===== src/rtl/serdes_pkg.sv =====
// -----------------------------------------------------------------------------
// serdes_pkg
// Shared definitions for the 8-bit side of the 8b/10b SerDes path.
//   K28_5        : comma character used for training and idle fill
//   link_state_t : link bring-up controller states
//   isComma()    : true when a decoded byte is the K28.5 comma
// -----------------------------------------------------------------------------
package serdes_pkg;

    localparam logic [7:0] K28_5 = 8'hBC;

    typedef enum logic [1:0] {
        HUNT,
        CHECK,
        UP
    } link_state_t;

    function automatic logic isComma(input logic [7:0] data, input logic isK);
        return isK && (data == K28_5);
    endfunction

endpackage


===== src/rtl/link_sync_ctrl_if.sv =====
// -----------------------------------------------------------------------------
// link_sync_ctrl_if
// Bundles the user-side and decoder/encoder-side signals of link_sync_ctrl.
//   Tx_Valid, Tx_Data_User, Tx_K_User      : user word to transmit
//   RxParallel_8, RxDataK                   : decoded byte from the decoder
//   Decode_Error, Disparity_Error           : decoder error flags for this word
//   TxParallel_8, TxDataK                   : byte and K flag to the encoder
//   Tx_Ready                                : user word accepted when Tx_Valid=1
//   Bitslip                                 : alignment shift request to the SIPO
//   Link_Up                                 : link trained
//   Rx_Valid, Rx_Data, Rx_K                 : received user word
//   Error_Count                             : saturating errored-word count
// modport slave  : the controller side (drives the outputs above)
// modport master : the user/PHY side (drives the inputs above)
// -----------------------------------------------------------------------------
interface link_sync_ctrl_if #(
    parameter int ERR_CNT_W = 16
);

    logic                 Tx_Valid;
    logic [7:0]           Tx_Data_User;
    logic                 Tx_K_User;
    logic [7:0]           RxParallel_8;
    logic                 RxDataK;
    logic                 Decode_Error;
    logic                 Disparity_Error;

    logic [7:0]           TxParallel_8;
    logic                 TxDataK;
    logic                 Tx_Ready;
    logic                 Bitslip;
    logic                 Link_Up;
    logic                 Rx_Valid;
    logic [7:0]           Rx_Data;
    logic                 Rx_K;
    logic [ERR_CNT_W-1:0] Error_Count;

    modport slave (
        input  Tx_Valid, Tx_Data_User, Tx_K_User,
        input  RxParallel_8, RxDataK, Decode_Error, Disparity_Error,
        output TxParallel_8, TxDataK, Tx_Ready, Bitslip, Link_Up,
        output Rx_Valid, Rx_Data, Rx_K, Error_Count
    );

    modport master (
        output Tx_Valid, Tx_Data_User, Tx_K_User,
        output RxParallel_8, RxDataK, Decode_Error, Disparity_Error,
        input  TxParallel_8, TxDataK, Tx_Ready, Bitslip, Link_Up,
        input  Rx_Valid, Rx_Data, Rx_K, Error_Count
    );

endinterface


===== src/rtl/link_err_monitor.sv =====
// -----------------------------------------------------------------------------
// link_err_monitor
// Tracks decoded word quality while the link is up.
//   i_clk          : word clock
//   i_reset        : synchronous active-high reset
//   i_active       : link is up; counting only happens while high
//   i_err          : current word is errored (decode or disparity)
//   o_forceDown    : this word pushes the leaky counter to the threshold
//   o_errorCount   : saturating count of errored words seen while active
// The leaky counter rises by one per errored word and falls by one after every
// GOOD_WINDOW consecutive clean words, so sparse errors are forgiven while a
// burst drives the link down.
// -----------------------------------------------------------------------------
module link_err_monitor #(
    parameter int ERR_THRESH  = 4,
    parameter int GOOD_WINDOW = 8,
    parameter int ERR_CNT_W   = 16
) (
    input  logic                 i_clk,
    input  logic                 i_reset,
    input  logic                 i_active,
    input  logic                 i_err,
    output logic                 o_forceDown,
    output logic [ERR_CNT_W-1:0] o_errorCount
);

    localparam int LEAK_W = $clog2(ERR_THRESH + 1);
    localparam int RUN_W  = $clog2(GOOD_WINDOW + 1);

    logic [LEAK_W-1:0]    r_leak;
    logic [RUN_W-1:0]     r_runCnt;
    logic [ERR_CNT_W-1:0] r_errorCount;
    logic [LEAK_W-1:0]    w_leakInc;
    logic                 w_forceDown;

    // The leak never rests at the threshold, so leak+1 always fits LEAK_W.
    // Force-down is decided combinationally so the controller leaves UP on
    // the same edge that samples the offending word.
    assign w_leakInc   = r_leak + LEAK_W'(1);
    assign w_forceDown = i_active && i_err && (w_leakInc >= LEAK_W'(ERR_THRESH));

    assign o_forceDown  = w_forceDown;
    assign o_errorCount = r_errorCount;

    always_ff @(posedge i_clk) begin
        if (i_reset) begin
            r_leak       <= '0;
            r_runCnt     <= '0;
            r_errorCount <= '0;
        end else if (!i_active) begin
            // Each link-up session starts with a clean slate; the total
            // error count is kept.
            r_leak   <= '0;
            r_runCnt <= '0;
        end else if (i_err) begin
            if (r_errorCount != {ERR_CNT_W{1'b1}}) begin
                r_errorCount <= r_errorCount + ERR_CNT_W'(1);
            end
            r_leak   <= w_forceDown ? '0 : w_leakInc;
            r_runCnt <= '0;
        end else if (r_runCnt == RUN_W'(GOOD_WINDOW - 1)) begin
            r_runCnt <= '0;
            if (r_leak != '0) begin
                r_leak <= r_leak - LEAK_W'(1);
            end
        end else begin
            r_runCnt <= r_runCnt + RUN_W'(1);
        end
    end

endmodule


===== src/rtl/link_sync_ctrl.sv =====
// -----------------------------------------------------------------------------
// link_sync_ctrl
// Link bring-up and word-alignment controller for the 8b/10b path.
//   i_BitCLK_10 : word clock, one cycle per 10-bit symbol
//   i_Reset     : synchronous active-high reset
//   io_link     : link_sync_ctrl_if slave port (user TX/RX, decoder flags,
//                 encoder byte, Bitslip, Link_Up, Error_Count)
// Trains with K28.5 commas, pulses Bitslip while hunting for alignment,
// declares the link up after SYNC_COMMAS consecutive clean commas, then
// passes user data until the error monitor forces the link back down.
// All outputs are registered.
// -----------------------------------------------------------------------------
module link_sync_ctrl
    import serdes_pkg::*;
#(
    parameter int SLIP_WAIT   = 16,
    parameter int SYNC_COMMAS = 4,
    parameter int ERR_THRESH  = 4,
    parameter int GOOD_WINDOW = 8,
    parameter int ERR_CNT_W   = 16
) (
    input  logic            i_BitCLK_10,
    input  logic            i_Reset,
    link_sync_ctrl_if.slave io_link
);

    localparam int SLIP_W = $clog2(SLIP_WAIT + 1);
    localparam int GOOD_W = $clog2(SYNC_COMMAS + 1);

    link_state_t          r_state;
    logic [SLIP_W-1:0]    r_slipCnt;
    logic [GOOD_W-1:0]    r_goodCnt;
    logic [7:0]           r_txData;
    logic                 r_txK;
    logic                 r_txReady;
    logic                 r_bitslip;
    logic                 r_linkUp;
    logic                 r_rxValid;
    logic [7:0]           r_rxData;
    logic                 r_rxK;

    logic                 w_comma;
    logic                 w_err;
    logic                 w_cleanComma;
    logic                 w_forceDown;
    logic [ERR_CNT_W-1:0] w_errorCount;

    assign w_comma      = isComma(io_link.RxParallel_8, io_link.RxDataK);
    assign w_err        = io_link.Decode_Error | io_link.Disparity_Error;
    assign w_cleanComma = w_comma && !w_err;

    link_err_monitor #(
        .ERR_THRESH  (ERR_THRESH),
        .GOOD_WINDOW (GOOD_WINDOW),
        .ERR_CNT_W   (ERR_CNT_W)
    ) u_errMonitor (
        .i_clk        (i_BitCLK_10),
        .i_reset      (i_Reset),
        .i_active     (r_state == UP),
        .i_err        (w_err),
        .o_forceDown  (w_forceDown),
        .o_errorCount (w_errorCount)
    );

    assign io_link.TxParallel_8 = r_txData;
    assign io_link.TxDataK      = r_txK;
    assign io_link.Tx_Ready     = r_txReady;
    assign io_link.Bitslip      = r_bitslip;
    assign io_link.Link_Up      = r_linkUp;
    assign io_link.Rx_Valid     = r_rxValid;
    assign io_link.Rx_Data      = r_rxData;
    assign io_link.Rx_K         = r_rxK;
    assign io_link.Error_Count  = w_errorCount;

    // Controller FSM with the TX mux. Tx_Ready and Link_Up are registered
    // copies of "next state is UP", so a user word is accepted whenever the
    // registered Tx_Ready is high; that still holds on the edge that drops
    // the link, which lets the last accepted word go out.
    always_ff @(posedge i_BitCLK_10) begin
        if (i_Reset) begin
            r_state   <= HUNT;
            r_slipCnt <= '0;
            r_goodCnt <= '0;
            r_txData  <= K28_5;
            r_txK     <= 1'b1;
            r_txReady <= 1'b0;
            r_bitslip <= 1'b0;
            r_linkUp  <= 1'b0;
            r_rxValid <= 1'b0;
            r_rxData  <= '0;
            r_rxK     <= 1'b0;
        end else begin
            if (r_txReady && io_link.Tx_Valid) begin
                r_txData <= io_link.Tx_Data_User;
                r_txK    <= io_link.Tx_K_User;
            end else begin
                r_txData <= K28_5;
                r_txK    <= 1'b1;
            end

            r_bitslip <= 1'b0;
            r_rxValid <= 1'b0;

            case (r_state)
                HUNT: begin
                    if (w_cleanComma) begin
                        r_slipCnt <= '0;
                        if (SYNC_COMMAS <= 1) begin
                            r_state   <= UP;
                            r_goodCnt <= '0;
                            r_linkUp  <= 1'b1;
                            r_txReady <= 1'b1;
                        end else begin
                            r_state   <= CHECK;
                            r_goodCnt <= GOOD_W'(1);
                        end
                    end else if (r_slipCnt == SLIP_W'(SLIP_WAIT - 1)) begin
                        // Counter restarts from zero after a pulse, so two
                        // pulses can never land in adjacent cycles.
                        r_bitslip <= 1'b1;
                        r_slipCnt <= '0;
                    end else begin
                        r_slipCnt <= r_slipCnt + SLIP_W'(1);
                    end
                end

                CHECK: begin
                    if (w_err) begin
                        r_state   <= HUNT;
                        r_slipCnt <= '0;
                        r_goodCnt <= '0;
                    end else if (w_comma) begin
                        if (r_goodCnt == GOOD_W'(SYNC_COMMAS - 1)) begin
                            r_state   <= UP;
                            r_goodCnt <= '0;
                            r_linkUp  <= 1'b1;
                            r_txReady <= 1'b1;
                        end else begin
                            r_goodCnt <= r_goodCnt + GOOD_W'(1);
                        end
                    end
                end

                UP: begin
                    if (!w_err && !w_comma) begin
                        r_rxValid <= 1'b1;
                        r_rxData  <= io_link.RxParallel_8;
                        r_rxK     <= io_link.RxDataK;
                    end
                    if (w_forceDown) begin
                        r_state   <= HUNT;
                        r_slipCnt <= '0;
                        r_linkUp  <= 1'b0;
                        r_txReady <= 1'b0;
                    end
                end

                default: begin
                    r_state <= HUNT;
                end
            endcase
        end
    end

endmodule


===== src/flat_wrapper.sv =====
// flat-port wrapper written by rule: the top's interface ports become plain ports
module link_sync_ctrl_flat import serdes_pkg::*;
#(
    parameter int SLIP_WAIT   = 16,
    parameter int SYNC_COMMAS = 4,
    parameter int ERR_THRESH  = 4,
    parameter int GOOD_WINDOW = 8,
    parameter int ERR_CNT_W   = 16
)
  (i_BitCLK_10, i_Reset, io_link_Tx_Valid, io_link_Tx_Data_User, io_link_Tx_K_User, io_link_RxParallel_8, io_link_RxDataK, io_link_Decode_Error, io_link_Disparity_Error, io_link_TxParallel_8, io_link_TxDataK, io_link_Tx_Ready, io_link_Bitslip, io_link_Link_Up, io_link_Rx_Valid, io_link_Rx_Data, io_link_Rx_K, io_link_Error_Count);
  link_sync_ctrl_if #(.ERR_CNT_W(ERR_CNT_W)) io_link_i ();
  input  logic i_BitCLK_10;
  input  logic i_Reset;
  input wire logic [$bits(io_link_i.Tx_Valid)-1:0] io_link_Tx_Valid;
  input wire logic [$bits(io_link_i.Tx_Data_User)-1:0] io_link_Tx_Data_User;
  input wire logic [$bits(io_link_i.Tx_K_User)-1:0] io_link_Tx_K_User;
  input wire logic [$bits(io_link_i.RxParallel_8)-1:0] io_link_RxParallel_8;
  input wire logic [$bits(io_link_i.RxDataK)-1:0] io_link_RxDataK;
  input wire logic [$bits(io_link_i.Decode_Error)-1:0] io_link_Decode_Error;
  input wire logic [$bits(io_link_i.Disparity_Error)-1:0] io_link_Disparity_Error;
  output wire logic [$bits(io_link_i.TxParallel_8)-1:0] io_link_TxParallel_8;
  output wire logic [$bits(io_link_i.TxDataK)-1:0] io_link_TxDataK;
  output wire logic [$bits(io_link_i.Tx_Ready)-1:0] io_link_Tx_Ready;
  output wire logic [$bits(io_link_i.Bitslip)-1:0] io_link_Bitslip;
  output wire logic [$bits(io_link_i.Link_Up)-1:0] io_link_Link_Up;
  output wire logic [$bits(io_link_i.Rx_Valid)-1:0] io_link_Rx_Valid;
  output wire logic [$bits(io_link_i.Rx_Data)-1:0] io_link_Rx_Data;
  output wire logic [$bits(io_link_i.Rx_K)-1:0] io_link_Rx_K;
  output wire logic [$bits(io_link_i.Error_Count)-1:0] io_link_Error_Count;
  assign io_link_i.Tx_Valid = io_link_Tx_Valid;
  assign io_link_i.Tx_Data_User = io_link_Tx_Data_User;
  assign io_link_i.Tx_K_User = io_link_Tx_K_User;
  assign io_link_i.RxParallel_8 = io_link_RxParallel_8;
  assign io_link_i.RxDataK = io_link_RxDataK;
  assign io_link_i.Decode_Error = io_link_Decode_Error;
  assign io_link_i.Disparity_Error = io_link_Disparity_Error;
  assign io_link_TxParallel_8 = io_link_i.TxParallel_8;
  assign io_link_TxDataK = io_link_i.TxDataK;
  assign io_link_Tx_Ready = io_link_i.Tx_Ready;
  assign io_link_Bitslip = io_link_i.Bitslip;
  assign io_link_Link_Up = io_link_i.Link_Up;
  assign io_link_Rx_Valid = io_link_i.Rx_Valid;
  assign io_link_Rx_Data = io_link_i.Rx_Data;
  assign io_link_Rx_K = io_link_i.Rx_K;
  assign io_link_Error_Count = io_link_i.Error_Count;
  link_sync_ctrl #(.SLIP_WAIT(SLIP_WAIT), .SYNC_COMMAS(SYNC_COMMAS), .ERR_THRESH(ERR_THRESH), .GOOD_WINDOW(GOOD_WINDOW), .ERR_CNT_W(ERR_CNT_W)) u_core (.i_BitCLK_10(i_BitCLK_10), .i_Reset(i_Reset), .io_link(io_link_i));
endmodule

===== config.mk =====
export PLATFORM = asap7
export DESIGN_NAME = link_sync_ctrl_flat
export DESIGN_NICKNAME = d
export VERILOG_FILES = /design/src/rtl/serdes_pkg.sv /design/src/rtl/link_sync_ctrl_if.sv /design/src/rtl/link_err_monitor.sv /design/src/rtl/link_sync_ctrl.sv /design/src/flat_wrapper.sv
export SDC_FILE = /design/constraint.sdc
export NUM_CORES = 1
export LEC_CHECK = 0
export BUFFER_PORTS_ARGS = -buffer_cell BUFx2_ASAP7_75t_R
export CELL_PAD_IN_SITES_DETAIL_PLACEMENT = 0
export CELL_PAD_IN_SITES_GLOBAL_PLACEMENT = 2
export CORE_MARGIN = 1.5
export CORE_UTILIZATION = 35
export CORNER = TC
export DETAILED_ROUTE_END_ITERATION = 10
export PLACE_DENSITY = 0.85
export SYNTH_ARGS = -nofsm -noshare
export SYNTH_HDL_FRONTEND = slang
export SYNTH_SLANG_ARGS = --single-unit

===== constraint.sdc =====
# times in ps, capacitances in fF
create_clock -name i_BitCLK_10 -period 425 [get_ports i_BitCLK_10]
set_clock_uncertainty 20 [all_clocks]
set_input_delay 42.5 -clock i_BitCLK_10 [delete_from_list [all_inputs] [get_ports i_BitCLK_10]]
set_output_delay 42.5 -clock i_BitCLK_10 [all_outputs]
set_load 2 [all_outputs]

==> results of run 1 <==
==> state kept, by name (all words and copies together), names as in the netlist <==
name / count
u_core.io_link.Tx_Ready: 1
u_core.r_slipCnt: 5
u_core.u_errMonitor.o_errorCount: 16
u_core.r_goodCnt: 3
u_core.io_link.Bitslip: 1
u_core.io_link.Rx_K: 1
u_core.io_link.TxDataK: 1
u_core.io_link.TxParallel_8: 8
u_core.io_link.Rx_Data: 8
u_core.r_state: 2
u_core.u_errMonitor.r_leak: 3
u_core.io_link.Rx_Valid: 1
u_core.u_errMonitor.r_runCnt: 4
==> worst max-delay path, delay by kind of cell, from the launching register on <==
kind                   cells  cell delay (ps)
AND/OR/NAND/NOR            3              143
flip-flops                 1               95
buffers and inverters      1               38
AO/OA/AOI/OAI              1               28
==> layout make-up <==
| type | count | area (sq um) | share of cell area |
|---|---|---|---|
| Timing Repair Buffer | 92 | 6.72 | 0.144 |
| Sequential cell | 54 | 15.7 | 0.338 |
| Tap cell | 76 | 2.22 | 0.0476 |
| Clock buffer | 6 | 0.481 | 0.0103 |
| Clock inverter | 1 | 0.0729 | 0.00157 |
| Inverter | 56 | 2.45 | 0.0526 |
| Multi-Input combinational cell | 182 | 18.9 | 0.405 |
==> how the worst max path moves through the flow <==
| stage | end | depth (start not counted) |
|---|---|---|
| after floorplan | u_core.u_errMonitor.o_errorCount[10] | 5 |
| after global placement | u_core.u_errMonitor.o_errorCount[10] | 5 |
| after detailed placement | u_core.u_errMonitor.o_errorCount[10] | 5 |
| after CTS | u_core.u_errMonitor.o_errorCount[10] | 5 |
| after global routing | u_core.io_link.Rx_Data[1] | 5 |
| final | u_core.u_errMonitor.o_errorCount[10] | 5 |
==> repair_timing <==
action | 4_1_cts | 5_1_grt
hold buffers | 31 | 0
endpoints found under the setup margin | 0 | 0
hold endpoints to repair | 24 | 0
==> Yosys cell counts <==
cell type   n  area share
OA31x2      2       0.012
AND2x2     16       0.037
NAND2x1    24       0.055
AOI211x1    2      0.0092
AOI21x1     6       0.018
AND5x1      3      0.0092
NOR3x1      3       0.013
OR2x6       1      0.0046
NOR2x1      9       0.021
OR5x2       1      0.0035
AO21x1     14       0.032
OA211x2    18       0.055
AND4x1      5       0.013
OA21x2      5       0.013
OR4x1       3      0.0081
AO31x2      1      0.0061
BUFx2      10       0.019
OR2x2       9       0.021
OR5x1       3      0.0092
DFFHQNx1   54        0.41
OR3x1      16       0.037
BUFx3       2      0.0046
XNOR2x2     7       0.030
OR4x2       3      0.0092
AO32x1      2      0.0061
XOR2x2      1      0.0042
OAI21x1     7       0.022
AND3x1     21       0.048
INVx1      56       0.065
==> power by group <==
| part | internal, mW | total, mW | leakage, nW | switching, mW |
|---|---|---|---|---|
| Clock | 0.0174 | 0.0643 | 0.554 | 0.0468 |
| Combinational | 0.00924 | 0.0173 | 31.6 | 0.00802 |
| Sequential | 0.150 | 0.150 | 11.8 | 0.000676 |
==> through the flow <==
step	area [sq um]	cells	setup WS (ps)
2_1_floorplan	38.0	304	113
3_3_place_gp	43.7	429	98.0
3_5_place_dp	43.7	429	93.6
4_1_cts	46.5	467	90.5
5_1_grt	46.5	467	75.8
6_report	46.5	467	90.9
==> logic make-up (layout without fill, tap and decap cells) <==
kind of cell / count (synthesis) / after routing / share of synthesized area
and+or+nand+nor: 117 / 117 / 0.289
DFF: 54 / 54 / 0.415
AOI/OAI and AO/OA: 57 / 57 / 0.174
xor gates and xnor gates: 8 / 8 / 0.0338
buffers and inverters: 68 / 155 / 0.0884
==> routing by layer <==
layer | GRT usage | vias up | wire length [um]
M7 | 0 | - | 0
M6 | 0 | 0 | 0
M5 | 0.0177 | 0 | 34
M4 | 0.0208 | 29 | 57
M3 | 0.0889 | 118 | 312
M2 | 0.114 | 1410 | 321
M1 | - | 1183 | -
==> run metrics, run 1 <==
initial DRC count=81; final total power=232 uW; Crit Path Class=reg2reg; Clock Latency Late Sink=60 ps; RSZ-0062 raised after global routing=no; final hold vios=0; syn avg cell area=0.125 sq um; post-synthesis register bit count=54; CP arrival=363 ps; Max Slew Vio Count=0; TritonCTS Buffers=5; hold_sp=i_Reset; Setup-failing EPs final=0; PortBufs=60; Max Cap Viol=0; final net count=414; global-route wire length before repair=1190 um; largest net degree at the start of global routing=19; GRT overflow=0; crit start category=register; Hold WS=3.95 ps; Leak=43.9 nW; pwr/cell area=4980 nW/um^2; synthesized area=38.0 sq um; Cell Chain, Critical Path=INVx1 -> OR5x2 -> OR5x1 -> NAND2x1 -> OA211x2; CP max stage delay=95 ps; outcome=complete, no violations; share of cells above drive strength 1=0.417; CTS tree=built; Resize count post-CTS=0; Max Clock Freq=2990 MHz; via count=2740; leading cell type in the layout, fill and taps excluded=BUFx2; Reg2Reg Launch Point=u_core.r_state[0]; Max IR drop VDD=0.00188 V; R2R Setup Slk=91 ps; R2R depth=5; Setup Buffers After CTS=0; die area=180 sq um; clock root cell=BUFx2; Hold WC Path Type=in2reg; Slew HR=0.543; final core utilization=0.438; WL per Instance=1.55 um; H-tree depth=2; Net Count, Synth=327; Data required, critical path=454 ps; Max Buffers Root-to-Sink=2; slowest CP cell=DFFHQNx1; vias per cell=5.87; DRC viols=0; 1st-pass router iterations=4; gpl congestion=0.512; synth warn=1; Antenna Cells=0; Mapped Cells=304; die span in y=13.4 um; Worst Max-Slew Pin Slew=146 ps; hold depth=3; Layout fillers=576; Seq/Total Area, Yosys=0.415; Num Clock Sinks=54; setup TNS=0 ps; CP max FO=11; Routed WL=726 um; min Tclk post-route=334 ps; Critical Path End Type=register; Final ANT Viol Nets=0; FF-to-FF End=u_core.u_errMonitor.o_errorCount[10]; row count=38; Synth-to-Final Area Change=22.6%; die width=13.4 um; final cycle utilization of the critical path=0.786; Starting Density=0.357; crit path from=u_core.r_state[0]; IO Pins=61; core area=106 sq um; number of global-route vias before repair=2645; Hold Path Sink=u_core.u_errMonitor.o_errorCount[15]; DP HPWL=546 um; clock-pin slew on the worst setup and hold paths=51 ps; gr usage total=0.0491; Netlist cell types=29; most frequent cells in the layout=96 x BUFx2, 56 x INVx1, 54 x DFFHQNx1
(Power assumes the default switching activity.)
==> inputs of run 2 (changes only) <==
--- a/config.mk
+++ b/config.mk
@@ -9,10 +9,10 @@
 export CELL_PAD_IN_SITES_DETAIL_PLACEMENT = 0
 export CELL_PAD_IN_SITES_GLOBAL_PLACEMENT = 2
 export CORE_MARGIN = 1.5
-export CORE_UTILIZATION = 35
+export CORE_UTILIZATION = 31
 export CORNER = TC
 export DETAILED_ROUTE_END_ITERATION = 10
-export PLACE_DENSITY = 0.85
+export PLACE_DENSITY = 0.8
 export SYNTH_ARGS = -nofsm -noshare
 export SYNTH_HDL_FRONTEND = slang
 export SYNTH_SLANG_ARGS = --single-unit
==> constraint.sdc (replaced) <==
# times in ps, capacitances in fF
create_clock -name i_BitCLK_10 -period 270 [get_ports i_BitCLK_10]
set_clock_uncertainty 20 [all_clocks]
set_input_delay 27 -clock i_BitCLK_10 [delete_from_list [all_inputs] [get_ports i_BitCLK_10]]
set_output_delay 27 -clock i_BitCLK_10 [all_outputs]
set_load 2 [all_outputs]
==> run 2 against run 1 <==
  * The flow now finishes with violations (setup timing)
  * Clock-buffer cell count grew 1
  * Sequential share of layout area shrank 3.2 points
  * Hold slack lost 2.9 ps
  * Register-to-register slack lost 110 ps
  * Total power grew 76%
  * First-iteration DRC count shrank 26%
  * Maximum frequency grew 15%
  * Final cell count grew 12%
  * Via count grew 8.9%
  * Critical path type unchanged
  * Non-clock buffer count grew 51
==> run metrics, run 2 (synthesis results as in run 1) <==
Gate power share=0.079; Antenna Cells=0; gr usage total=0.0485; Clock Latency Late Sink=59 ps; CP max FO=7; row count=40; Worst Max-Slew Pin Slew=53.0 ps; die area=198 sq um; largest net degree at the start of global routing=21; share of cells above drive strength 1=0.486; Setup-failing EPs final=10; dpl cell area=46.7 sq um; Hold WS=1.07 ps; Internal=319 uW; Max IR drop VDD=0.00324 V; Hold WC Path Type=in2reg; CP max stage delay=65 ps; DRC viols=0; Synth-to-Final Area Change=35.5%; via count=2983; Num Clock Sinks=54; failing checks=setup timing; Setup WS post-layout=-20.7 ps; Starting Density=0.319; Routed WL=783 um; 1st-pass router iterations=2; Data required, critical path=307 ps; CTS tree=built; Switching Power=87.8 uW; Max Cap Viol=0; IO Pins=61; TritonCTS Buffers=5; leading cell type in the layout, fill and taps excluded=BUFx2; slowest CP cell=OR5x2; PortBufs=60; vias per cell=5.71; RSZ-0062 raised after global routing=yes; M4 Routed Length=67 um; CP arrival=328 ps; max reg flops=16; clock-pin slew on the worst setup and hold paths=30 ps; clock root cell=BUFx4; min Tclk post-route=291 ps; Max Clock Freq=3440 MHz; outcome=finished, violations left; Flop pwr share=0.583; Final ANT Viol Nets=0; final hold vios=0; Crit Path Class=reg2reg; final net count=465; switching power share of the total=0.216; DP HPWL=601 um; pwr/cell area=7910 nW/um^2; clock power share=0.338; Leak=53.2 nW; Cell Chain, Critical Path=OR4x1 -> OR5x2 -> OR2x6 -> OR3x1 -> OA211x2; Critical Path End Type=register; most frequent cells in the layout=106 x BUFx2, 56 x INVx1, 54 x DFFHQNx1; pre-CTS WS=-29.8 ps; number of global-route vias before repair=2824; M2 WL=349 um; Finished Cell Area=51.4 sq um; Slew HR=0.834; core area=119 sq um; crit start category=register; final cycle utilization of the critical path=1.08; global-route wire length before repair=1270 um; die width=14.1 um; initial DRC count=60; Max Slew Vio Count=0; WL per Instance=1.50 um; H-tree depth=2; Max Buffers Root-to-Sink=2; die span in y=14.1 um; M3 routed wirelength=345 um; GRT overflow=0; gpl congestion=0.518
-- run 2: cell count changes in the layout (fill, tap and decap cells not counted), moves of 2 or more --
cell | previous run | this run
BUFx10 | 0 | 2
BUFx4 | 0 | 5
BUFx6f | 0 | 2
BUFx2 | 96 | 106
BUFx3 | 1 | 35
-- run 2: layer usage --
layer / up-vias / part of all wire / GRT usage
M1: 1285 / - / -
M2: 1550 / 0.45 / 0.111
M3: 125 / 0.44 / 0.0924
M4: 23 / 0.086 / 0.0218
M5: 0 / 0.026 / 0.0121
M6: 0 / 0 / 0
M7: - / 0 / 0
-- run 2: stage by stage --
step / utilization / setup TNS [ps] / total power, mW / cells
floorplan: - / -276 / 0.260 / 304
global placement: 0.393 / -120 / 0.270 / 465
detailed placement: 0.393 / -172 / 0.270 / 465
CTS: 0.429 / -115 / 0.409 / 518
global route: 0.432 / -191 / 0.418 / 522
finish: 0.432 / -123 / 0.407 / 522
-- run 2: what timing repair did --
item	4_1_cts	5_1_grt
setup buffers	3	1
endpoints found under the setup margin	12	10
hold buffers	43	3
cloned	0	0
hold endpoints to repair	24	3
pin swaps	5	2
gates resized for setup	2	1
-- run 2: power groups by stage --
stage	logic (mW)	registers, mW	clock network [mW]
final	0.0323	0.237	0.138
after CTS	0.0317	0.237	0.140
after global routing	0.0342	0.237	0.146
after global placement	0.0225	0.248	0
after detailed placement	0.0226	0.248	0
after floorplan	0.0125	0.247	0
-- run 2: critical path, delay by kind of cell, from the launching register on --
family	cells	cell delay [ps]
flip-flops	1	57
AO/OA/AOI/OAI	1	33
AND/OR/NAND/NOR	4	178
-- run 2: final cells by class --
class	count	area (sq um)
fill	619	67.5
inverter	56	2.45
tap	80	2.33
timing repair buffer	143	11.1
clock buffer	7	0.919
multi-input combinational	182	18.9
sequential	54	15.7
-- run 2: worst paths after layout --
check                                            from                                   end  slack, ps  depth (start not counted)
setup / recovery  u_core.u_errMonitor.o_errorCount[3]  u_core.u_errMonitor.o_errorCount[14]        -21                          5
hold / removal                io_link_Tx_Data_User[5]        u_core.io_link.TxParallel_8[5]          1                          4
setup reg to reg  u_core.u_errMonitor.o_errorCount[3]  u_core.u_errMonitor.o_errorCount[14]        -21                          5
hold reg to reg                   u_core.r_goodCnt[2]                   u_core.r_goodCnt[2]         34                          1
==> inputs of run 3 (changes only) <==
--- a/config.mk
+++ b/config.mk
@@ -13,6 +13,8 @@
 export CORNER = TC
 export DETAILED_ROUTE_END_ITERATION = 10
 export PLACE_DENSITY = 0.8
+export REMOVE_ABC_BUFFERS = 1
+export SLEW_MARGIN = 40
 export SYNTH_ARGS = -nofsm -noshare
 export SYNTH_HDL_FRONTEND = slang
 export SYNTH_SLANG_ARGS = --single-unit
==> run 3 against run 2 <==
  * The flow still finishes with violations (setup timing)
  * Flip-flop and latch count is the same
  * Clock power down 17%
  * Highest routed layer unchanged
  * Maximum frequency is 0.81% lower
  * Wire length stayed put
  * Design area decreased by 0.88%
  * First-iteration DRC count grew 8.3%
  * Critical path depth unchanged
  * Sequential share of layout area rose by 0.27 points
  * Clock-buffer cell count unchanged
  * Setup slack worse by 2.4 ps
  * Combinational power shrank 3%
==> run metrics, run 3 (synthesis results as in run 1) <==
R2R Setup Slk=-23 ps; switching power share of the total=0.227; Multi-input gate area=18.9 sq um; Max IR drop VDD=0.00318 V; Layout fillers=585; Num Clock Sinks=54; Switching Power=87.2 uW; core area=119 sq um; 1st-pass router iterations=3; M3 routed wirelength=329 um; outcome=finished, violations left; die span in y=14.1 um; Leak=52.7 nW; Final ANT Viol Nets=0; crit start category=register; clock root cell=BUFx4; crit path from=u_core.u_errMonitor.o_errorCount[3]; IO Pins=61; die width=14.1 um; final hold vios=0; RSZ-0062 raised after global routing=yes; pre-CTS WS=-27.8 ps; Data required, critical path=297 ps; via count=2941; pwr/cell area=7520 nW/um^2; Antenna Cells=0; FF-to-FF End=u_core.u_errMonitor.o_errorCount[10]; Crit Path Class=reg2reg; Routed WL=783 um; DP HPWL=604 um; Slew HR=0.815; CP arrival=320 ps; clock power share=0.300; PortBufs=60; Clock Latency Late Sink=59 ps; Max Clock Freq=3410 MHz; Internal=296 uW; DRC viols=0; Worst Max-Slew Pin Slew=59.1 ps; Starting Density=0.319; final cycle utilization of the critical path=1.09; Setup WS post-layout=-23.1 ps; CP max stage delay=66 ps; vias per cell=5.67; row count=40; Gate power share=0.082; slowest CP cell=OR5x2; Max Slew Vio Count=0; M2 WL=370 um; most frequent cells in the layout=102 x BUFx2, 56 x INVx1, 54 x DFFHQNx1; largest net degree at the start of global routing=19; GRT overflow=0; share of cells above drive strength 1=0.483; CP max FO=6; number of global-route vias before repair=2874; Flop pwr share=0.618; leading cell type in the layout, fill and taps excluded=BUFx2; Hold WC Path Type=in2reg; Cell Chain, Critical Path=OR4x1 -> OR5x2 -> OR5x1 -> NAND2x1 -> OA211x2; Critical Path End Type=register; initial DRC count=65; die area=198 sq um; max reg flops=16; H-tree depth=2; failing checks=setup timing; Register Area=15.7 sq um; Max Buffers Root-to-Sink=2; Reg2Reg Launch Point=u_core.u_errMonitor.o_errorCount[3]; Max Cap Viol=0; M4 Routed Length=63 um; Setup-failing EPs final=11; gpl congestion=0.548; Synth-to-Final Area Change=34.3%; hold_sp=io_link_Tx_Valid; CTS tree=built; Top Metal Used=M5; TritonCTS Buffers=5; CP endpoint=u_core.u_errMonitor.o_errorCount[10]; WL per Instance=1.51 um; gr usage total=0.0487; R2R depth=5; final total power=383 uW; final net count=461; global-route wire length before repair=1270 um; min Tclk post-route=293 ps; final core utilization=0.429; clock-pin slew on the worst setup and hold paths=29 ps
-- run 3: changes by cell type in the layout (fill, tap and decap cells not counted) --
cell    before  now
BUFx10       2    0
BUFx2      106  102
BUFx3       35   37
INVx3        0    1
-- run 3: worst min-delay path by stage --
stage / endpoint / slack [ps] / cells after the start
6_report: u_core.io_link.TxParallel_8[0] / 2 / 4
3_3_place_gp: u_core.io_link.TxParallel_8[0] / 31 / 2
2_1_floorplan: u_core.io_link.Tx_Ready / 2 / 1
5_1_grt: u_core.io_link.TxParallel_8[2] / 0.4 / 4
4_1_cts: u_core.io_link.TxParallel_8[0] / 0.5 / 4
3_5_place_dp: u_core.io_link.TxParallel_8[0] / 31 / 2
-- run 3: cell type report --
cell class | instances | area share
timing repair buffer | 139 | 0.212
clock inverter | 1 | 0.00143
multi-input combinational | 182 | 0.371
sequential | 54 | 0.309
clock buffer | 7 | 0.0129
inverter | 56 | 0.0480
tap | 80 | 0.0458
-- run 3: power by group through the flow --
| stage | Combinational (mW) | Sequential (mW) | Clock [mW] |
|---|---|---|---|
| floorplan | 0.0105 | 0.247 | 0 |
| global placement | 0.0225 | 0.248 | 0 |
| detailed placement | 0.0226 | 0.248 | 0 |
| CTS | 0.0315 | 0.237 | 0.117 |
| global route | 0.0333 | 0.237 | 0.123 |
| finish | 0.0313 | 0.237 | 0.115 |
-- run 3: metal layers --
layer | up-vias | GRT usage
M7 | - | 0
M6 | 0 | 0
M5 | 0 | 0.0142
M4 | 18 | 0.0204
M3 | 102 | 0.0885
M2 | 1543 | 0.116
M1 | 1278 | -
-- run 3: what timing repair did --
action | CTS | global route
resized for setup | 0 | 1
pin swaps | 11 | 4
hold buffers | 40 | 0
hold endpoints to repair | 24 | 0
setup buffers | 4 | 2
endpoints found under the setup margin | 11 | 11
gates cloned | 0 | 0
-- run 3: critical path: cells and delay by family (launching register included) --
| kind | cells | cell delay [ps] |
|---|---|---|
| AND/OR/NAND/NOR | 4 | 177 |
| flip-flops | 1 | 57 |
| AO/OA/AOI/OAI | 1 | 27 |
-- run 3: stage by stage --
step | instances | TNS [ps] | hold WS, ps | instance area, sq um
final | 519 | -139 | 2.13 | 51.0
after global routing | 519 | -200 | 0.399 | 51.0
after CTS | 517 | -138 | 0.463 | 50.8
after detailed placement | 465 | -142 | 31.1 | 46.7
after global placement | 465 | -130 | 30.9 | 46.7
after floorplan | 292 | -635 | 1.71 | 37.0
